<file path="src/rtl/mvm_pkg.sv">
// Shared types and arithmetic helpers for the sparsity-aware spiking layer.
package mvm_pkg;

  typedef enum logic [1:0] {
    IDLE   = 2'd0,
    ACCUM  = 2'd1,
    UPDATE = 2'd2,
    OUTPUT = 2'd3
  } state_t;

  // Signed add clamped to the range of a w-bit two's-complement value.
  function automatic logic signed [31:0] sat_add(input logic signed [31:0] a,
                                                 input logic signed [31:0] b,
                                                 input int unsigned w);
    logic signed [32:0] sum;
    logic signed [32:0] hi;
    logic signed [32:0] lo;
    sum = {a[31], a} + {b[31], b};
    hi  = (33'sd1 <<< (w - 32'd1)) - 33'sd1;
    lo  = -(33'sd1 <<< (w - 32'd1));
    if (sum > hi) begin
      return 32'(hi);
    end else if (sum < lo) begin
      return 32'(lo);
    end else begin
      return 32'(sum);
    end
  endfunction

  function automatic int unsigned lsb_index(input logic [31:0] vec);
    int unsigned idx;
    idx = 32'd0;
    for (int i = 31; i >= 0; i--) begin
      if (vec[i]) begin
        idx = 32'(i);
      end else begin
        idx = idx;
      end
    end
    return idx;
  endfunction

endpackage

</file>
<file path="src/rtl/lif_update.sv">
// One leaky-integrate-and-fire neuron: leak, saturate, threshold, reset.
// Refractory counter is present only when REFRACTORY_EN is defined.
module lif_update
  import mvm_pkg::*;
#(
  parameter int V_W          = 8,
  parameter int ACC_W        = 10,
  parameter int THRESH       = 64,
  parameter int LEAK_SHIFT   = 1,
  parameter int REFRAC_STEPS = 2
) (
  input  logic                    clk,
  input  logic                    rst,
  input  logic                    en,
  input  logic signed [ACC_W-1:0] acc,
  output logic signed [V_W-1:0]   v,
  output logic                    spike
);

  logic signed [V_W-1:0] v_r;
  logic                  spike_r;
  logic signed [31:0]    v_ext_s;
  logic signed [31:0]    leaked_s;
  logic signed [31:0]    sum_s;
  logic signed [V_W-1:0] v_new_s;
  logic                  fire_s;

  // The leak is subtracted before saturation so only the final sum clamps.
  always_comb begin
    v_ext_s  = 32'(v_r);
    leaked_s = v_ext_s - (v_ext_s >>> LEAK_SHIFT);
    sum_s    = sat_add(leaked_s, 32'(acc), V_W);
    v_new_s  = V_W'(sum_s);
    fire_s   = (sum_s >= THRESH);
  end

`ifdef REFRACTORY_EN
  localparam int RC_W = $clog2(REFRAC_STEPS + 1);
  logic [RC_W-1:0] rc_r;

  // Membrane update with refractory hold after a spike.
  always_ff @(posedge clk) begin
    if (rst) begin
      v_r     <= {V_W{1'b0}};
      spike_r <= 1'b0;
      rc_r    <= {RC_W{1'b0}};
    end else if (en) begin
      if (rc_r != {RC_W{1'b0}}) begin
        v_r     <= {V_W{1'b0}};
        spike_r <= 1'b0;
        rc_r    <= rc_r - {{(RC_W-1){1'b0}}, 1'b1};
      end else if (fire_s) begin
        v_r     <= {V_W{1'b0}};
        spike_r <= 1'b1;
        rc_r    <= RC_W'(REFRAC_STEPS);
      end else begin
        v_r     <= v_new_s;
        spike_r <= 1'b0;
      end
    end
  end
`else
  // Membrane update; the neuron may fire on any timestep.
  always_ff @(posedge clk) begin
    if (rst) begin
      v_r     <= {V_W{1'b0}};
      spike_r <= 1'b0;
    end else if (en) begin
      if (fire_s) begin
        v_r     <= {V_W{1'b0}};
        spike_r <= 1'b1;
      end else begin
        v_r     <= v_new_s;
        spike_r <= 1'b0;
      end
    end
  end
`endif

  assign v     = v_r;
  assign spike = spike_r;

endmodule

</file>
<file path="src/rtl/mvm_lif_array.sv">
// Sparsity-aware N_IN x N_OUT spiking layer: accumulates one set input row per
// cycle, then leaks/fires all neurons. Optional refractory via REFRACTORY_EN.
module mvm_lif_array
  import mvm_pkg::*;
#(
  parameter int N_IN         = 8,
  parameter int N_OUT        = 4,
  parameter int W_W          = 4,
  parameter int V_W          = 8,
  parameter int THRESH       = 64,
  parameter int LEAK_SHIFT   = 1,
  parameter int REFRAC_STEPS = 2
) (
  input  logic                             clk,
  input  logic                             rst,
  input  logic                             in_valid,
  output logic                             in_ready,
  input  logic [N_IN-1:0]                  in_spikes,
  input  logic                             w_we,
  input  logic [$clog2(N_IN*N_OUT)-1:0]    w_addr,
  input  logic signed [W_W-1:0]            w_data,
  output logic                             out_valid,
  output logic [N_OUT-1:0]                 out_spikes,
  output logic [N_OUT*V_W-1:0]             out_vmem,
  output logic                             busy
);

  localparam int N_W    = N_IN * N_OUT;
  localparam int ADDR_W = $clog2(N_W);
  localparam int ROW_W  = $clog2(N_IN);
  localparam int ACC_W  = V_W + 2;

  logic signed [W_W-1:0]   w_r [N_W];
  state_t                  state_r;
  state_t                  state_s;
  logic [N_IN-1:0]         mask_r;
  logic [N_IN-1:0]         mask_s;
  logic signed [ACC_W-1:0] acc_r [N_OUT];
  logic signed [ACC_W-1:0] acc_s [N_OUT];
  logic [ROW_W-1:0]        row_s;
  logic                    in_ready_r;
  logic                    busy_r;
  logic                    out_valid_r;
  logic                    w_ok_s;
  logic                    upd_s;

  // Next-state, mask consumption and row accumulation.
  always_comb begin
    state_s = state_r;
    mask_s  = mask_r;
    acc_s   = acc_r;
    row_s   = ROW_W'(lsb_index(32'(mask_r)));
    case (state_r)
      IDLE: begin
        if (in_valid) begin
          mask_s = in_spikes;
          for (int j = 0; j < N_OUT; j++) begin
            acc_s[j] = {ACC_W{1'b0}};
          end
          state_s = (in_spikes != {N_IN{1'b0}}) ? ACCUM : UPDATE;
        end else begin
          state_s = IDLE;
        end
      end
      ACCUM: begin
        for (int j = 0; j < N_OUT; j++) begin
          acc_s[j] = acc_r[j] + ACC_W'(w_r[ADDR_W'(int'(row_s) * N_OUT + j)]);
        end
        mask_s[row_s] = 1'b0;
        state_s = (mask_s == {N_IN{1'b0}}) ? UPDATE : ACCUM;
      end
      UPDATE:  state_s = OUTPUT;
      OUTPUT:  state_s = IDLE;
      default: state_s = IDLE;
    endcase
  end

  // Control state and registered handshake/status outputs.
  always_ff @(posedge clk) begin
    if (rst) begin
      state_r     <= IDLE;
      mask_r      <= {N_IN{1'b0}};
      acc_r       <= '{default: {ACC_W{1'b0}}};
      in_ready_r  <= 1'b1;
      busy_r      <= 1'b0;
      out_valid_r <= 1'b0;
    end else begin
      state_r     <= state_s;
      mask_r      <= mask_s;
      acc_r       <= acc_s;
      in_ready_r  <= (state_s == IDLE);
      busy_r      <= (state_s != IDLE);
      out_valid_r <= (state_s == OUTPUT);
    end
  end

  // Weight writes only land in IDLE, so a coincident accept sees the new value.
  always_comb begin
    w_ok_s = w_we && (state_r == IDLE) && ({1'b0, w_addr} < (ADDR_W + 1)'(N_W));
    upd_s  = (state_r == UPDATE);
  end

  // Weight matrix storage.
  always_ff @(posedge clk) begin
    if (rst) begin
      w_r <= '{default: {W_W{1'b0}}};
    end else if (w_ok_s) begin
      w_r[w_addr] <= w_data;
    end
  end

  for (genvar j = 0; j < N_OUT; j++) begin : g_neuron
    lif_update #(
      .V_W         (V_W),
      .ACC_W       (ACC_W),
      .THRESH      (THRESH),
      .LEAK_SHIFT  (LEAK_SHIFT),
      .REFRAC_STEPS(REFRAC_STEPS)
    ) u_lif (
      .clk  (clk),
      .rst  (rst),
      .en   (upd_s),
      .acc  (acc_r[j]),
      .v    (out_vmem[j*V_W +: V_W]),
      .spike(out_spikes[j])
    );
  end

  assign in_ready  = in_ready_r;
  assign busy      = busy_r;
  assign out_valid = out_valid_r;

endmodule

</file>
<file path="config.mk">
export PLATFORM = asap7
export DESIGN_NAME = mvm_lif_array
export DESIGN_NICKNAME = d
export VERILOG_FILES = /design/src/rtl/mvm_pkg.sv /design/src/rtl/lif_update.sv /design/src/rtl/mvm_lif_array.sv
export SDC_FILE = /design/constraint.sdc
export NUM_CORES = 1
export LEC_CHECK = 0
export ABC_AREA = 0
export CORE_MARGIN = 3
export CORE_UTILIZATION = 40
export CORNER = WC
export DETAILED_ROUTE_END_ITERATION = 6
export DONT_BUFFER_PORTS = 1
export GPL_TIMING_DRIVEN = 0
export SLEW_MARGIN = 20
export SYNTH_ARGS = -nofsm -noshare
export SYNTH_HDL_FRONTEND = slang
export SYNTH_SLANG_ARGS = --single-unit
</file>
<file path="constraint.sdc">
# times in ps, capacitances in fF
create_clock -name clk -period 1150 [get_ports clk]
set_input_delay 230 -clock clk [delete_from_list [all_inputs] [get_ports clk]]
set_output_delay 230 -clock clk [all_outputs]
set_load 1 [all_outputs]
</file>
<file path="asap7_excerpts/config.mk">
# Some lines of asap7/config.mk
# A value set with ?= is a default, which the design's own settings replace.
export DONT_USE_CELLS          = *x1p*_ASAP7* *xp*_ASAP7*
export DONT_USE_CELLS          += SDF* ICG*
export IO_PLACER_H             ?= M4
export IO_PLACER_V             ?= M5
export MIN_ROUTING_LAYER       ?= M2
export MIN_CLK_ROUTING_LAYER   ?= M4
export MAX_ROUTING_LAYER       ?= M7
</file>
<file path="asap7_excerpts/tech.lef">
# Some lines of asap7/lef/asap7_tech_1x_201209.lef
LAYER M1
  TYPE ROUTING ;
  DIRECTION VERTICAL ;
  PITCH 0.036 ;
  WIDTH 0.018 ;
END M1
LAYER M2
  TYPE ROUTING ;
  DIRECTION HORIZONTAL ;
  WIDTH 0.018 ;
  PITCH 0.045 0.036 ;
END M2
LAYER M3
  TYPE ROUTING ;
  DIRECTION VERTICAL ;
  PITCH 0.036 ;
  WIDTH 0.018 ;
END M3
LAYER M4
  TYPE ROUTING ;
  DIRECTION HORIZONTAL ;
  PITCH 0.048 ;
  WIDTH 0.024 ;
END M4
LAYER M5
  TYPE ROUTING ;
  DIRECTION VERTICAL ;
  PITCH 0.048 ;
  WIDTH 0.024 ;
END M5
LAYER M6
  TYPE ROUTING ;
  DIRECTION HORIZONTAL ;
  PITCH 0.064 ;
  WIDTH 0.032 ;
END M6
LAYER M7
  TYPE ROUTING ;
  DIRECTION VERTICAL ;
  PITCH 0.064 ;
  WIDTH 0.032 ;
  TYPE ROUTING ;
  DIRECTION VERTICAL ;
END M7
# Some lines of asap7/lef/asap7sc7p5t_28_R_1x_220121a.lef
SITE asap7sc7p5t
  CLASS CORE ;
  SIZE 0.054 BY 0.270 ;
END asap7sc7p5t
</file>
<file path="asap7_excerpts/setRC.tcl">
# Some lines of asap7/setRC.tcl
# kohm/um and fF/um, for estimates until the routed wires are extracted.
set_layer_rc -layer M2 -resistance 4.62311E-02 -capacitance 1.84542E-01
set_layer_rc -layer M3 -resistance 3.63251E-02 -capacitance 1.53955E-01
set_layer_rc -layer M4 -resistance 2.03083E-02 -capacitance 1.89434E-01
set_layer_rc -layer M5 -resistance 1.93005E-02 -capacitance 1.71593E-01
set_layer_rc -layer M6 -resistance 1.18619E-02 -capacitance 1.76146E-01
set_layer_rc -layer M7 -resistance 1.25311E-02 -capacitance 1.47030E-01
set_wire_rc -signal -resistance 3.23151E-02 -capacitance 1.73323E-01
set_wire_rc -clock -resistance 5.13971E-02 -capacitance 1.44549E-01
</file>
<file path="asap7_excerpts/cells.lib">
/* Parts of the Liberty data used for synthesis and timing (excerpt, values as in the source).
   Cells: for some kinds of gate, the type with the most total area after synthesis of the first
   run. It also covers part of the worst setup path after synthesis of the first run. Delay tables
   are given for some arcs of that path, cut to the rows and columns near its slews and loads. Where
   several tables fit an arc's edges, the slowest sets its delay; tables that set no delay on this
   path are left out. Units and nominal conditions, the same in each file, are given once.
   Everything else is left out. */
/* asap7/lib/NLDM/asap7sc7p5t_AO_RVT_SS_nldm_211120.lib.gz */
library (asap7sc7p5t_AO_RVT_SS_nldm_211120) {
  delay_model : table_lookup;
  capacitive_load_unit (1,ff);
  leakage_power_unit : "1pW";
  time_unit : "1ps";
  voltage_unit : "1V";
  nom_temperature : 100;
  nom_voltage : 0.63;
  operating_conditions (PVT_0P63V_100C) {
    process : 1;
    temperature : 100;
    voltage : 0.63;
  }
  lu_table_template (delay_template_7x7_x1) {
    variable_1 : input_net_transition;
    variable_2 : total_output_net_capacitance;
  }
  cell (AO21x1_ASAP7_75t_R) {
    area : 0.08748;
    leakage_power () {
      value : 1595.57;
    }
    pin (Y) {
      direction : output;
      function : "(A1 * A2) + (B)";
      max_capacitance : 46.08;
      timing () {
        related_pin : "A2";
        timing_sense : positive_unate;
        timing_type : combinational;
        cell_rise (delay_template_7x7_x1) {
          index_1 ("10, 20, 40, 80");
          index_2 ("0.72, 1.44, 2.88");
          values ( \
            "25.9485, 31.1672, 40.7861", \
            "29.2245, 34.4322, 44.0687", \
            "34.8006, 40.0565, 49.6817", \
            "42.3147, 47.6701, 57.4692" \
          );
        }
      }
    }
    pin (A1) {
      direction : input;
      capacitance : 0.514506;
    }
    pin (A2) {
      direction : input;
      capacitance : 0.528252;
    }
    pin (B) {
      direction : input;
      capacitance : 0.529141;
    }
  }
}
/* asap7/lib/NLDM/asap7sc7p5t_INVBUF_RVT_SS_nldm_220122.lib.gz */
library (asap7sc7p5t_INVBUF_RVT_SS_nldm_211120) {
  lu_table_template (delay_template_7x7_x1) {
    variable_1 : input_net_transition;
    variable_2 : total_output_net_capacitance;
  }
  cell (BUFx2_ASAP7_75t_R) {
    area : 0.0729;
    leakage_power () {
      value : 1885.9;
    }
    pin (Y) {
      direction : output;
      function : "A";
      max_capacitance : 92.16;
      timing () {
        related_pin : "A";
        timing_sense : positive_unate;
        timing_type : combinational;
        cell_rise (delay_template_7x7_x1) {
          index_1 ("10, 20, 40");
          index_2 ("1.44, 2.88, 5.76");
          values ( \
            "26.3042, 31.6256, 41.1868", \
            "29.897, 35.1704, 44.8399", \
            "36.702, 41.9959, 51.6744" \
          );
        }
      }
    }
    pin (A) {
      direction : input;
      capacitance : 0.5065;
    }
  }
}
/* asap7/lib/NLDM/asap7sc7p5t_OA_RVT_SS_nldm_211120.lib.gz */
library (asap7sc7p5t_OA_RVT_SS_nldm_211120) {
  lu_table_template (delay_template_7x7_x1) {
    variable_1 : input_net_transition;
    variable_2 : total_output_net_capacitance;
  }
  cell (OA211x2_ASAP7_75t_R) {
    area : 0.11664;
    leakage_power () {
      value : 2244.72;
    }
    pin (Y) {
      direction : output;
      function : "(A1 * B * C) + (A2 * B * C)";
      max_capacitance : 92.16;
    }
    pin (A1) {
      direction : input;
      capacitance : 0.452518;
    }
    pin (A2) {
      direction : input;
      capacitance : 0.481403;
    }
    pin (B) {
      direction : input;
      capacitance : 0.364942;
    }
    pin (C) {
      direction : input;
      capacitance : 0.375156;
    }
  }
  cell (OA21x2_ASAP7_75t_R) {
    area : 0.10206;
    pin (Y) {
      direction : output;
      function : "(A1 * B) + (A2 * B)";
      max_capacitance : 92.16;
      timing () {
        related_pin : "B";
        timing_sense : positive_unate;
        timing_type : combinational;
        when : "(A1 * !A2)";
        cell_fall (delay_template_7x7_x1) {
          index_1 ("10, 20, 40");
          index_2 ("1.44, 2.88");
          values ( \
            "26.643, 31.1295", \
            "30.3804, 34.8714", \
            "37.3183, 41.8519" \
          );
        }
      }
    }
    pin (A1) {
      direction : input;
      capacitance : 0.513005;
    }
    pin (A2) {
      direction : input;
      capacitance : 0.542924;
    }
    pin (B) {
      direction : input;
      capacitance : 0.531608;
    }
  }
}
/* asap7/lib/NLDM/asap7sc7p5t_SEQ_RVT_SS_nldm_220123.lib */
library (asap7sc7p5t_SEQ_RVT_SS_nldm_220123) {
  cell (DFFHQNx1_ASAP7_75t_R) {
    area : 0.2916;
    leakage_power () {
      value : 3148.24;
    }
    pin (QN) {
      direction : output;
      function : "IQN";
      max_capacitance : 46.08;
    }
    pin (CLK) {
      direction : input;
      capacitance : 0.446638;
    }
    pin (D) {
      direction : input;
      capacitance : 0.524726;
    }
    ff (IQN,IQNN) {
      clocked_on : "CLK";
      next_state : "!D";
    }
  }
}
/* asap7/lib/NLDM/asap7sc7p5t_SIMPLE_RVT_SS_nldm_211120.lib.gz */
library (asap7sc7p5t_SIMPLE_RVT_SS_nldm_211120) {
  lu_table_template (delay_template_7x7_x1) {
    variable_1 : input_net_transition;
    variable_2 : total_output_net_capacitance;
  }
  cell (AND4x1_ASAP7_75t_R) {
    area : 0.10206;
    pin (Y) {
      direction : output;
      function : "(A * B * C * D)";
      max_capacitance : 46.08;
      timing () {
        related_pin : "C";
        timing_sense : positive_unate;
        timing_type : combinational;
        cell_rise (delay_template_7x7_x1) {
          index_1 ("20, 40");
          index_2 ("1.44, 2.88");
          values ( \
            "52.4657, 63.4462", \
            "56.3401, 67.2773" \
          );
        }
      }
    }
    pin (A) {
      direction : input;
      capacitance : 0.553061;
    }
    pin (B) {
      direction : input;
      capacitance : 0.510941;
    }
    pin (C) {
      direction : input;
      capacitance : 0.507309;
    }
    pin (D) {
      direction : input;
      capacitance : 0.526481;
    }
  }
  cell (MAJx2_ASAP7_75t_R) {
    area : 0.13122;
    pin (Y) {
      direction : output;
      function : "(A * B) + (A * C) + (B * C)";
      max_capacitance : 92.16;
      timing () {
        related_pin : "C";
        timing_sense : positive_unate;
        timing_type : combinational;
        when : "(A * !B)";
        cell_rise (delay_template_7x7_x1) {
          index_1 ("5, 10, 20, 40, 80");
          index_2 ("1.44, 2.88, 5.76");
          values ( \
            "32.8019, 38.6607, 48.8716", \
            "34.4743, 40.3476, 50.5334", \
            "37.3928, 43.2649, 53.4459", \
            "42.7124, 48.5517, 58.7068", \
            "51.3244, 57.3344, 67.657" \
          );
        }
      }
    }
    pin (A) {
      direction : input;
      capacitance : 0.55588;
    }
    pin (B) {
      direction : input;
      capacitance : 1.04623;
    }
    pin (C) {
      direction : input;
      capacitance : 0.882621;
    }
  }
  cell (NAND2x1_ASAP7_75t_R) {
    area : 0.08748;
    leakage_power () {
      value : 1019.9;
    }
    pin (Y) {
      direction : output;
      function : "(!A) + (!B)";
      max_capacitance : 46.08;
    }
    pin (A) {
      direction : input;
      capacitance : 0.924899;
    }
    pin (B) {
      direction : input;
      capacitance : 0.924444;
    }
  }
  cell (XNOR2x2_ASAP7_75t_R) {
    area : 0.16038;
    pin (Y) {
      direction : output;
      function : "(A * B) + (!A * !B)";
      max_capacitance : 92.16;
      timing () {
        related_pin : "B";
        timing_sense : negative_unate;
        timing_type : combinational;
        when : "!A";
        cell_fall (delay_template_7x7_x1) {
          index_1 ("40, 80");
          index_2 ("1.44, 2.88");
          values ( \
            "61.3654, 66.9726", \
            "69.093, 74.6678" \
          );
        }
      }
    }
    pin (A) {
      direction : input;
      capacitance : 0.902191;
    }
    pin (B) {
      direction : input;
      capacitance : 0.858791;
    }
  }
}
</file>
After elaboration in Yosys (flattened, before gate mapping)
Index checks and enable logic that the tools add are counted.
{"block": "word_totals", "regBits": 217, "latch_bits": 0, "ram_bits": 0, "rom_bits": 0, "output_inout_bits": 39, "elab_cells": 155, "mem_count": 0}
{"block": "op_classes", "n_addsub": 15, "n_mul": 0, "n_div": 0, "magnitude_cmp": 20, "eq_ne": 5, "n_shift": 0, "mux": 49, "n_bitwise": 7, "reduce_logical": 10}
{"op": "$mux 32", "count": 8}
{"op": "$gt 33x8->1 const B", "count": 4}
{"op": "$lt 33x8->1 const B", "count": 4}
{"op": "$bwmux 128", "count": 1}
{"op": "$ge 32x8->1 const B", "count": 4}
{"op": "$bmux 4 s5", "count": 4}
{"op": "$pmux 40 s2", "count": 1}
{"op": "$add 9x10->11", "count": 4}
{"op": "$add 10x4->10", "count": 4}
{"op": "$mux 40", "count": 1}
{"op": "$mux 8", "count": 5}
{"op": "$mux 4", "count": 9}
{"op": "$sub 8x7->9", "count": 4}
{"op": "$ge 5x6->1 const B", "count": 4}
{"op": "$mux 3", "count": 8}
{"op": "$demux 4 s5", "count": 1}
{"op": "$not 5->5", "count": 4}
{"op": "$pmux 8 s2", "count": 1}
{"op": "$add 5x2->5 const B", "count": 2}
{"op": "$and 8x8->8", "count": 1}
{"op": "$logic_not 8->1", "count": 1}
{"op": "$not 8->8", "count": 1}
{"op": "$pmux 2 s4", "count": 1}
{"op": "$reduce_bool 8->1", "count": 1}
{"op": "other kinds (16)", "count": 28}

Depth between registers and ports, before layout
Gate-level depths: netlist of the first run.
{"block": "logic_depth", "depth_word": 18, "mapped_depth": 20, "depth_no_buf": 19}

By module
Synthesis of the first run repeated with hierarchy kept, for this count alone.
{"block": "hier_totals", "hier_cells": 1846, "area_unflattened_um2": 226.719}
{"module": "mvm_lif_array", "instances": 1, "cells_each": 1294, "area_each_um2": 160.526, "seq_area_each_um2": 52.780}
{"module": "lif_update", "instances": 4, "cells_each": 138, "area_each_um2": 16.548, "seq_area_each_um2": 2.624}

Worst setup path after synthesis of the first run
OpenSTA, ideal clock, no wires.
{"block": "synth_timing", "path_kind": "register to register", "from": "register acc_r[31] (netlist name)", "to": "register g_neuron[0].u_lif.v_r[3]", "setup_ps": 27.6, "t_arrival_ps": 882.7, "t_required_ps": 1122.4, "slack_ps": 239.7, "path_stages_with_launch": 21, "synth_period_minus_slack_ps": 910.3, "cell_sequence": "DFFHQNx1 XNOR2x2 OR2x2 OA21x2 OA211x2 BUFx2 FAx1 INVx1 FAx1 FAx1 INVx1 MAJx2 MAJx2 XOR2x2 OR2x2 OAI22x1 AO32x1 AO21x1 AND4x1 AO32x1 BUFx2"}
{"block": "synth_between", "elab_chain_len": 6, "word_cells_on_any_way": 7, "cone_classes": "add/sub: 1; order compare: 3; mux: 3"}
{"item": "start, declared", "line": "mvm_lif_array.sv:38", "text": "logic signed [ACC_W-1:0] acc_r [N_OUT];"}
{"item": "start signal, assigned", "line": "mvm_lif_array.sv:90", "text": "acc_r <= acc_s;"}
{"item": "$add 9x10->11 *", "line": "mvm_pkg.sv:18", "text": "sum = {a[31], a} + {b[31], b};"}
{"item": "$lt 33x8->1", "line": "mvm_pkg.sv:23", "text": "end else if (sum < lo) begin"}
{"item": "$mux 32", "line": "mvm_pkg.sv:23"}
{"item": "$mux 32 *", "line": "mvm_pkg.sv:21", "text": "if (sum > hi) begin"}
{"item": "$ge 32x8->1", "line": "lif_update.sv:34", "text": "fire_s = (sum_s >= THRESH);"}
{"item": "$mux 8 *", "line": "lif_update.sv:69", "text": "if (fire_s) begin"}
{"item": "end signal, assigned", "line": "lif_update.sv:66", "text": "v_r <= {V_W{1'b0}};"}
{"item": "end signal, assigned", "line": "lif_update.sv:70", "text": "v_r <= {V_W{1'b0}};"}
{"item": "end signal, assigned", "line": "lif_update.sv:73", "text": "v_r <= v_new_s;"}
{"item": "end, declared", "line": "lif_update.sv:20", "text": "logic signed [V_W-1:0] v_r;"}
Every way passes the cells marked *; elsewhere a longest branch is shown, timed or not.
A chain may end at the register's enable or synchronous reset.

Final worst setup path of the first run
Same ends and word-level chain as after synthesis.

The excerpt's cells in the synthesized netlist of the first run
{"lib_cell": "DFFHQNx1", "count": 217, "total_area_um2": 63.277}
{"lib_cell": "OA211x2", "count": 163, "total_area_um2": 19.012}
{"lib_cell": "BUFx2", "count": 240, "total_area_um2": 17.496}
{"lib_cell": "NAND2x1", "count": 200, "total_area_um2": 17.496}
{"lib_cell": "AO21x1", "count": 90, "total_area_um2": 7.873}
{"lib_cell": "OA21x2", "count": 57, "total_area_um2": 5.817}
{"lib_cell": "XNOR2x2", "count": 36, "total_area_um2": 5.774}
{"lib_cell": "MAJx2", "count": 35, "total_area_um2": 4.593}
{"lib_cell": "AND4x1", "count": 22, "total_area_um2": 2.245}
{"lib_cell": "types not in the excerpt (34)", "count": 669, "total_area_um2": 68.920}
{"lib_cell": "all cells", "count": 1729, "total_area_um2": 212.504}

Cell delays on the worst setup path before layout of the first run
OpenSTA, ideal clock, no wires.
{"block": "synth_path_start", "path_kind": "register to register", "launch_clock_arrival_ps": 0.0}
{"lib_cell": "DFFHQNx1", "arc": "CLK->QN", "edges": "rise->rise", "in_slew_ps": 0.0, "load_fF": 3.36, "cell_delay_ps": 90.7}
{"lib_cell": "XNOR2x2", "arc": "B->Y", "edges": "rise->fall", "in_slew_ps": 65.2, "load_fF": 2.82, "cell_delay_ps": 71.6}
{"lib_cell": "OR2x2", "arc": "B->Y", "edges": "fall->fall", "in_slew_ps": 26.4, "load_fF": 0.53, "cell_delay_ps": 37.5}
{"lib_cell": "OA21x2", "arc": "B->Y", "edges": "fall->fall", "in_slew_ps": 13.2, "load_fF": 0.48, "cell_delay_ps": 24.9}
{"lib_cell": "OA211x2", "arc": "A2->Y", "edges": "fall->fall", "in_slew_ps": 13.2, "load_fF": 0.51, "cell_delay_ps": 46.8}
{"lib_cell": "BUFx2", "arc": "A->Y", "edges": "fall->fall", "in_slew_ps": 19.7, "load_fF": 1.40, "cell_delay_ps": 32.7}
{"lib_cell": "FAx1", "arc": "CI->CON", "edges": "fall->rise", "in_slew_ps": 14.8, "load_fF": 0.58, "cell_delay_ps": 28.7}
{"lib_cell": "INVx1", "arc": "A->Y", "edges": "rise->fall", "in_slew_ps": 53.0, "load_fF": 1.40, "cell_delay_ps": 26.0}
{"lib_cell": "FAx1", "arc": "CI->CON", "edges": "fall->rise", "in_slew_ps": 27.0, "load_fF": 2.27, "cell_delay_ps": 54.5}
{"lib_cell": "FAx1", "arc": "CI->CON", "edges": "rise->fall", "in_slew_ps": 96.2, "load_fF": 0.58, "cell_delay_ps": 42.8}
{"lib_cell": "INVx1", "arc": "A->Y", "edges": "fall->rise", "in_slew_ps": 55.3, "load_fF": 1.78, "cell_delay_ps": 33.1}
{"lib_cell": "MAJx2", "arc": "C->Y", "edges": "rise->rise", "in_slew_ps": 40.1, "load_fF": 0.88, "cell_delay_ps": 40.5}
{"lib_cell": "MAJx2", "arc": "C->Y", "edges": "rise->rise", "in_slew_ps": 19.7, "load_fF": 1.77, "cell_delay_ps": 38.6}
{"lib_cell": "XOR2x2", "arc": "B->Y", "edges": "rise->fall", "in_slew_ps": 25.4, "load_fF": 1.89, "cell_delay_ps": 45.9}
{"lib_cell": "OR2x2", "arc": "B->Y", "edges": "fall->fall", "in_slew_ps": 22.7, "load_fF": 1.12, "cell_delay_ps": 38.5}
{"lib_cell": "OAI22x1", "arc": "A2->Y", "edges": "fall->rise", "in_slew_ps": 16.2, "load_fF": 0.42, "cell_delay_ps": 16.6}
{"lib_cell": "AO32x1", "arc": "B1->Y", "edges": "rise->rise", "in_slew_ps": 26.2, "load_fF": 1.40, "cell_delay_ps": 45.5}
{"lib_cell": "AO21x1", "arc": "A2->Y", "edges": "rise->rise", "in_slew_ps": 31.4, "load_fF": 2.27, "cell_delay_ps": 43.2}
{"lib_cell": "AND4x1", "arc": "C->Y", "edges": "rise->rise", "in_slew_ps": 38.7, "load_fF": 1.62, "cell_delay_ps": 57.4}
{"lib_cell": "AO32x1", "arc": "B1->Y", "edges": "rise->rise", "in_slew_ps": 35.7, "load_fF": 0.51, "cell_delay_ps": 40.9}
{"lib_cell": "BUFx2", "arc": "A->Y", "edges": "rise->rise", "in_slew_ps": 19.3, "load_fF": 0.52, "cell_delay_ps": 26.3}
{"block": "synth_capture", "t_arrival_ps": 882.7, "t_required_ps": 1122.4, "slack_ps": 239.7}

==> results_dict.tcl, run 1 <==
set metrics [dict create \
    outcome "finished, final reports clean" \
    worstSetupStartpointType "register" \
    die_h_um 29.0 \
    worst_slack_ps 164 \
    fmax_mhz 1010 \
    initial_core_util_pct 40.7 \
    place_ws_ps 168 \
    arrival_ps 1085 \
    syn_inst 1729 \
    hold_buffers 0 \
    gp_congestion 0.603 \
    report.final.hold_viol_count 0 \
    cts.htree.levels 1 \
    cts_setup_buffers 0 \
    yosys.area.top_type_share_pct 29.8 \
    drc_errors 0 \
    final.period_utilization_pct 85.7 \
    total_leakage_power_nw 3080 \
    synth_cell_type_count 43 \
    yosys_register_bits 217 \
    cap_violations 0 \
    critPathMostFrequentCell "FAx1" \
    nets 1804 \
    pwr-share-comb_pct 52.6 \
    worst_pin_slew_ps 242 \
    ios 60 \
    dp_hpwl_um 4140 \
    vias_per_cell 8.22 \
    finalSetupViolations 0 \
    power.share.clock_pct 19.6 \
    grt_max_degree 23 \
    n_antenna_cell 0 \
    drive_above_1_share_pct 40.7 \
    cts.repair.resized 0 \
    internal-power_w 0.000457 \
    power_density_nw_per_um2 3280 \
    path_cells "XNOR2x2 > OR2x2 > OA21x2 > OA211x2 > BUFx2 > FAx1 > INVx1 > FAx1 > FAx1 > INVx1 > MAJx2 > MAJx2 > XOR2x2 > OR2x2 > OAI22x1 > AO32x1 > AO21x1 > AND4x1 > AO32x1 > BUFx2" \
    totalWireLength_um 5430 \
    finClkSkew_ps 14.5 \
    grt_usage_pct 7.54 \
    n_fill_cell 2571 \
    synth_ff_type "DFFHQNx1" \
    cts_buffer_depth 3 \
    numClockSinks 217 \
    critPathKind "reg -> reg" \
    crit_family "compound AO/OA/AOI/OAI gates" \
    first_pass_iters 4 \
    row_count 84 \
    core_sq_um 522 \
    io_buffers 0 \
    synth.avg_cell_area_sq_um 0.123 \
    cts_buffers 15 \
    path_buf_inv 4 \
    area.growth.synth_to_final_pct 4.97 \
    ys_warn_count 1 \
    fin_setup_tns_ps 0 \
    clock-root-buffer "BUFx8" \
    end_kind "register" \
    period_minus_slack_ps 986 \
    slowest_delay_ps 106 \
    clk_pin_slew_worst_paths_ps 23 \
    die_x_um 29.0 \
    drv_slew 0 \
    vias 15800 \
    antenna_left 0 \
    dieArea_sq_um 844 \
    worstPathRequired_ps 1249 \
    clk_latency_ps 126 \
    seq_power_share_pct 27.8 \
    rsz0062_at_grt "no" \
    syn_area_sq_um 213 \
    relSlewSlack_pct 24.4 \
    switching_share_pct 37.2 \
    cp_max_fo 4 \
    grt_overflow_total 0 \
    synth_area_leaders "DFFHQNx1 30%, OA211x2 8.9%, BUFx2 8.2%" \
    grt_pass1_wl_um 7990 \
    hold_path.class "reg -> reg" \
    cts_tree "built" \
    wire_per_inst_um 2.83 \
    cp_slowest_cell "DFFHQNx1" \
    yosys.area.top_type "DFFHQNx1" \
    vdd.ir_drop.worst_uv 1010 \
    drt_iter0_markers 381 \
    power_switching_w 0.000272 \
    grt_pass1_vias 13700 \
    syn_nets 1787 \
    async_reset_ff_share_pct 0 \
    yosysSeqAreaShare_pct 29.8 \
]
## through the flow
stage	hold slack [ps]	utilization, %	cell area, sq um	cells	total power, W
after floorplan	83.3	-	213	1729	0.000550
after global placement	88.6	41.7	217	1897	0.000590
after detailed placement	87.2	41.7	217	1897	0.000593
after CTS	89.4	42.8	223	1920	0.000733
after global routing	95.3	42.8	223	1920	0.000758
final	88.1	42.8	223	1920	0.000732
## state kept, by name, indices dropped and copies added, names as in the netlist
signal and cells:
w_r 128, in_ready 1, mask_r 8, acc_r 40, busy 1, state_r 2
g_neuron.u_lif.spike 4, out_valid 1, g_neuron.u_lif.v 32
## cell usage after synthesis (27+ instances only)
master	n
MAJx2	35
AO21x1	90
OA211x2	163
INVx1	142
XNOR2x2	36
AND3x1	49
OR3x1	40
AND2x2	74
FAx1	37
NAND2x1	200
DFFHQNx1	217
BUFx2	240
OA21x2	57
OAI21x1	27
OR2x2	30
NOR2x1	38
## cell usage in the layout (no fill, tap or decap), types with 26 or more instances in the layout
cell / n
AND2x2: 74
AND3x1: 49
AO21x1: 90
AOI21x1: 26
BUFx2: 240
DFFHQNx1: 217
FAx1: 37
INVx1: 142
MAJx2: 35
NAND2x1: 200
NOR2x1: 38
OA211x2: 163
OA21x2: 57
OAI21x1: 27
OR2x2: 30
OR3x1: 40
XNOR2x2: 36
## power groups by stage
| stage | Sequential [W] | Combinational, W | Clock, W |
|---|---|---|---|
| 6_report | 0.000204 | 0.000385 | 0.000143 |
| 3_3_place_gp | 0.000209 | 0.000380 | 0 |
| 2_1_floorplan | 0.000208 | 0.000342 | 0 |
| 5_1_grt | 0.000204 | 0.000403 | 0.000151 |
| 3_5_place_dp | 0.000210 | 0.000383 | 0 |
| 4_1_cts | 0.000204 | 0.000384 | 0.000145 |
## logic make-up after synthesis
logic type | Yosys count | synth area share (%)
compound gates | 480 | 26.5
xor+xnor | 52 | 3.94
fa+ha+maj | 72 | 5.72
buf+inv | 399 | 12.0
flops | 217 | 29.8
simple gates | 509 | 22.1
## layer usage
layer / routed length, um / up-vias / global-route usage (%)
M6: 3 / 0 / 0
M4: 481 / 118 / 1.98
M3: 2670 / 907 / 15.8
M7: 0 / - / 0
M2: 2130 / 8920 / 17.3
M1: - / 5842 / -
M5: 144 / 4 / 1.17
## cell type report
class                      instances  area [sq um]  area share (%)
inverter                         145          6.39            2.86
multi-input combinational       1113           124            55.5
sequential                       217          63.3            28.4
clock buffer                      20          5.37            2.41
tap                              168          4.90            2.20
buffer                           254          19.0            8.54
clock inverter                     3         0.292           0.131
## worst reg2reg max path: stages (launching register included)
cell      delay (ps)
DFFHQNx1         106
XNOR2x2           77
OR2x2             39
OA21x2            25
OA211x2           47
BUFx2             33
FAx1              31
INVx1             28
FAx1              61
FAx1              45
INVx1             34
MAJx2             41
MAJx2             41
XOR2x2            48
OR2x2             40
OAI22x1           19
AO32x1            49
AO21x1            56
AND4x1            69
AO32x1            46
BUFx2             27
## worst paths after layout
check,startpoint,to,slack [ps],cells past startpoint
worst max-delay path,acc_r[31],g_neuron[0].u_lif.v[3],164,20
worst min-delay path,g_neuron[1].u_lif.spike,g_neuron[1].u_lif.spike,88,1
worst max register to register,acc_r[31],g_neuron[0].u_lif.v[3],164,20
worst min register to register,g_neuron[1].u_lif.spike,g_neuron[1].u_lif.spike,88,1
No activity file was read; power rests on OpenSTA's default activity.
==> run 2: changes to the inputs <==
--- a/config.mk
+++ b/config.mk
@@ -7,11 +7,12 @@
 export LEC_CHECK = 0
 export ABC_AREA = 0
 export CORE_MARGIN = 3
-export CORE_UTILIZATION = 40
+export CORE_UTILIZATION = 64
 export CORNER = WC
 export DETAILED_ROUTE_END_ITERATION = 6
 export DONT_BUFFER_PORTS = 1
 export GPL_TIMING_DRIVEN = 0
+export PLACE_DENSITY = 0.82
 export SLEW_MARGIN = 20
 export SYNTH_ARGS = -nofsm -noshare
 export SYNTH_HDL_FRONTEND = slang
==> run 2 against run 1 <==
Against the previous run: sequential share of layout area grew 0.074 points; fmax decreased by 0.22%; utilization up 26 points; sequential power hardly changed; global-route usage is 2.2 points higher; die area shrank 30%; clock power is 4% lower; non-clock buffer count unchanged; flip-flop and latch count unchanged; first-iteration DRC count up 8.9%; critical path type unchanged; largest cell class unchanged.
==> results_dict.tcl, run 2 (same netlist as run 1, synthesis figures left out) <==
set metrics [dict create \
    outcome "finished, final reports clean" \
    largest_register_ffs 128 \
    clk_pin_slew_worst_paths_ps 23 \
    die_h_um 24.2 \
    mostFrequentLayoutCell "BUFx2" \
    cp_max_fo 4 \
    cts.htree.levels 1 \
    fmax_mhz 1010 \
    clk_latency_ps 148 \
    grt_overflow_total 0 \
    total_power_w 0.000725 \
    multi_input_area_sq_um 124 \
    vias_per_cell 8.36 \
    ios 60 \
    first_pass_iters 4 \
    cts_tree "built" \
    worstSetupStartpointType "register" \
    final.period_utilization_pct 85.9 \
    clock-root-buffer "BUFx4" \
    cts_setup_buffers 0 \
    r2r_slack_ps 162 \
    cts.repair.resized 0 \
    drt_iter0_markers 415 \
    final-seq-area_sq_um 63.3 \
    end_kind "register" \
    numClockSinks 217 \
    drive_above_1_share_pct 41.4 \
    grt_max_degree 14 \
    worstPathRequired_ps 1274 \
    n_fill_cell 1724 \
    initial_core_util_pct 65.7 \
    totalWireLength_um 4960 \
    die_x_um 24.2 \
    relSlewSlack_pct 22.9 \
    hold_buffers 0 \
    drv_slew 0 \
    power_density_nw_per_um2 3260 \
    regMostFlops "w_r" \
    drc_errors 0 \
    grt_usage_pct 9.78 \
    worst_slack_ps 162 \
    worst_pin_slew_ps 247 \
    layout_common_cells "252 x BUFx2, 217 x DFFHQNx1, 200 x NAND2x1" \
    report.final.hold_viol_count 0 \
    vdd.ir_drop.worst_uv 1150 \
    gp_congestion 0.628 \
    antenna_left 0 \
    critPathKind "reg -> reg" \
    cap_violations 0 \
    rsz0062_at_grt "no" \
    wire_per_inst_um 2.60 \
    grt_pass1_wl_um 7510 \
    hold_path.class "reg -> reg" \
    n_antenna_cell 0 \
    finClkSkew_ps 11.8 \
    finalSetupViolations 0 \
    whs_ps 88.5 \
    arrival_ps 1112 \
    grt_pass1_vias 14100 \
    io_buffers 0 \
    place_ws_ps 170 \
    row_count 66 \
    dieArea_sq_um 587 \
    period_minus_slack_ps 988 \
    finish.utilization_pct 68.8 \
    cts_buffers 27 \
    vias 15900 \
    core_sq_um 323 \
    total_leakage_power_nw 3070 \
    fin_setup_tns_ps 0 \
    cts_buffer_depth 3 \
    area.growth.synth_to_final_pct 4.69 \
    nets 1816 \
    dp_hpwl_um 3820 \
]
==> run 2: cell types whose count changed in the layout (fill, tap and decap cells not counted), moves of 3 or more <==
cell	change
BUFx16f	-12
BUFx4	+3
BUFx8	+21
BUFx2	+12
==> run 2: area by class of cell <==
class / count / share of cell area (%)
Inverter: 145 / 2.87
Tap cell: 132 / 1.73
Clock inverter: 1 / 0.0328
Multi-Input combinational cell: 1113 / 55.6
Sequential cell: 217 / 28.4
Clock buffer: 44 / 2.72
Buffer: 254 / 8.56
==> run 2: worst max-delay path: stages (launching register included) <==
cell and delay [ps]:
DFFHQNx1 105, XNOR2x2 76, OR2x2 39, OA21x2 25, OA211x2 47, BUFx2 33
FAx1 33, INVx1 29, FAx1 59, FAx1 45, INVx1 35, MAJx2 42
MAJx2 40, XOR2x2 47, OR2x2 39, OAI22x1 19, AO32x1 49, AO21x1 56
AND4x1 71, AO32x1 46, BUFx2 27
==> run 2: through the flow <==
stage               cells  instance area, sq um
finish               1906                   222
CTS                  1906                   222
floorplan            1729                   213
detailed placement   1861                   216
global placement     1861                   216
global route         1906                   222
==> run 2: power by group <==
part	switching (W)	leakage, nW	total, W	internal, W
clock	0.0000624	108	0.000137	0.0000748
combinational	0.000195	2410	0.000384	0.000186
sequential	0.00000970	552	0.000203	0.000193
total	0.000267	3070	0.000725	0.000454
==> run 2: routing by layer <==
metal	wire, um	GRT usage [%]	up-vias
M7	0	0	-
M3	2450	20.4	1134
M5	226	2.81	0
M4	626	2.97	147
M2	1660	21.1	8775
M6	0	0	0
M1	-	-	5877
==> run 2: path summary, 6_finish.rpt <==
check                          start                       to  cells after the start
max                        acc_r[31]   g_neuron[0].u_lif.v[2]                     20
min          g_neuron[1].u_lif.spike  g_neuron[1].u_lif.spike                      1
max reg2reg                acc_r[31]   g_neuron[0].u_lif.v[2]                     20
min reg2reg  g_neuron[1].u_lif.spike  g_neuron[1].u_lif.spike                      1
==> run 3: changes to the inputs <==
--- a/config.mk
+++ b/config.mk
@@ -7,12 +7,12 @@
 export LEC_CHECK = 0
 export ABC_AREA = 0
 export CORE_MARGIN = 3
-export CORE_UTILIZATION = 64
+export CORE_UTILIZATION = 66
 export CORNER = WC
+export CTS_BUF_LIST = BUFx2_ASAP7_75t_R
 export DETAILED_ROUTE_END_ITERATION = 6
 export DONT_BUFFER_PORTS = 1
-export GPL_TIMING_DRIVEN = 0
-export PLACE_DENSITY = 0.82
+export PLACE_DENSITY = 0.85
 export SLEW_MARGIN = 20
 export SYNTH_ARGS = -nofsm -noshare
 export SYNTH_HDL_FRONTEND = slang
==> run 3 against run 2 <==
Against the previous run: cell area fell by 8.4%; worst setup slack improved by 20 ps; sequential power rose by 3%; flip-flop and latch count did not move; global-route usage fell by 1.3 points; critical path type unchanged.
==> results_dict.tcl, run 3 (same netlist as run 1, synthesis figures left out) <==
set metrics [dict create \
    ios 60 \
    reg2reg_depth 18 \
    cts.htree.levels 2 \
    worst_pin_slew_ps 240 \
    mostFrequentLayoutCell "DFFHQNx1" \
    slowest_delay_ps 111 \
    crit-reg2reg-capture "g_neuron[1].u_lif.v[2]" \
    nets 1589 \
    clk_pin_slew_worst_paths_ps 39 \
    drive_above_1_share_pct 33.5 \
    final-seq-area_sq_um 63.3 \
    io_buffers 0 \
    hold_path.class "in -> reg" \
    period_minus_slack_ps 968 \
    rsz0062_at_grt "no" \
    regMostFlops "w_r" \
    clk_latency_ps 148 \
    critPathKind "reg -> reg" \
    finClkSkew_ps 14.5 \
    hold_end "g_neuron[1].u_lif.v[0]" \
    vias_per_cell 8.62 \
    cap_violations 0 \
    row_count 65 \
    final.period_utilization_pct 84.2 \
    fin_setup_tns_ps 0 \
    relSlewSlack_pct 25.1 \
    cts.repair.resized 0 \
    die_h_um 23.9 \
    place_area_sq_um 198 \
    outcome "finished, final reports clean" \
    end_kind "register" \
    multi_input_area_sq_um 124 \
    clock-root-buffer "BUFx2" \
    die_x_um 23.9 \
    place_ws_ps 188 \
    whs_ps 66.1 \
    grt_max_degree 141 \
    largest_register_ffs 128 \
    totalWireLength_um 4220 \
    drc_errors 0 \
    cts_buffer_depth 3 \
    worst_slack_ps 182 \
    hold_buffers 0 \
    vias 14600 \
    hold_depth 1 \
    r2r-start "g_neuron[1].u_lif.v[3]" \
    dp_hpwl_um 2960 \
    antenna_left 0 \
    finalSetupViolations 0 \
    cts_buffers 41 \
    cp_max_fo 6 \
    n_antenna_cell 0 \
    fmax_mhz 1030 \
    worstPathRequired_ps 1277 \
    numClockSinks 217 \
    first_pass_iters 4 \
    r2r_slack_ps 182 \
    area.growth.synth_to_final_pct -4.10 \
    cts_setup_buffers 0 \
    drt_iter0_markers 398 \
    initial_core_util_pct 67.7 \
    min_from "rst" \
    grt_usage_pct 8.49 \
    worstSetupStartpointType "register" \
    grt_pass1_vias 12900 \
    report.final.hold_viol_count 0 \
    cts_tree "built" \
    vdd.ir_drop.worst_uv 1060 \
    path_cells "INVx1 > FAx1 > FAx1 > INVx1 > MAJx2 > MAJx2 > FAx1 > INVx1 > MAJx2 > AO21x1 > OAI21x1 > XNOR2x2 > NOR3x1 > AND4x1 > AO221x1 > NAND2x1 > OAI22x1 > AND2x2" \
    layout_common_cells "217 x DFFHQNx1, 200 x NAND2x1, 163 x OA211x2" \
    dp.cells 1614 \
    cp_slowest_cell "FAx1" \
    grt_overflow_total 0 \
    stdcell_count 1689 \
    wire_per_inst_um 2.50 \
    dieArea_sq_um 573 \
    design_area_sq_um 204 \
    grt_pass1_wl_um 6660 \
    arrival_ps 1095 \
    gp_congestion 0.583 \
    power_density_nw_per_um2 3320 \
    n_fill_cell 1508 \
    core_sq_um 314 \
    total_leakage_power_nw 2600 \
    drv_slew 0 \
]
run 3: cell types whose count changed in the layout (fill, tap and decap cells not counted), moves of 3 or more:
cell,previous run,this run
INVx2,3,12
BUFx6f,5,0
BUFx2,252,71
BUFx3,8,1
BUFx4,3,0
BUFx8,24,0
BUFx4f,5,0
run 3: how the worst max path moves through the flow:
stage | startpoint | end | slack, ps | cells past startpoint
finish | g_neuron[1].u_lif.v[3] | g_neuron[1].u_lif.v[2] | 182 | 18
global placement | g_neuron[1].u_lif.v[3] | g_neuron[1].u_lif.v[2] | 202 | 18
detailed placement | g_neuron[1].u_lif.v[3] | g_neuron[1].u_lif.v[1] | 188 | 18
floorplan | acc_r[31] | g_neuron[0].u_lif.v[3] | 240 | 20
CTS | g_neuron[1].u_lif.v[3] | g_neuron[1].u_lif.v[2] | 184 | 18
global route | g_neuron[1].u_lif.v[3] | g_neuron[1].u_lif.v[2] | 148 | 18
run 3: layout make-up:
class	count	share of cell area, %
multi-input combinational	1113	60.8
sequential	217	31.0
inverter	145	3.15
clock buffer	62	2.22
tap	130	1.86
timing repair buffer	13	0.708
clock inverter	9	0.258
run 3: metrics by stage:
| step | power (W) | utilization [%] |
|---|---|---|
| floorplan | 0.000550 | - |
| global placement | 0.000564 | 63.0 |
| detailed placement | 0.000570 | 63.1 |
| CTS | 0.000672 | 64.7 |
| global route | 0.000699 | 65.0 |
| finish | 0.000676 | 65.0 |
run 3: critical path, delay by kind of cell (launching register included):
kind	cells	cell delay (ps)
fa+ha+maj	6	363
compound gates	4	151
simple gates	4	145
buf+inv	3	111
flops	1	97
xor+xnor	1	76
run 3: routing by layer:
metal	global-route usage (%)	wire length [um]	share of wire [%]	up-vias
M1	-	-	-	5434
M2	19.9	1510	36	7951
M3	16.4	2000	47	1043
M4	2.81	584	14	130
M5	2.08	133	3.2	4
M6	0	0	0	0
M7	0	0	0	-
run 3: where the power goes:
group | switching, W | internal, W
clock network | 0.0000663 | 0.0000429
registers | 0.0000168 | 0.000192
logic | 0.000180 | 0.000175
total | 0.000263 | 0.000410
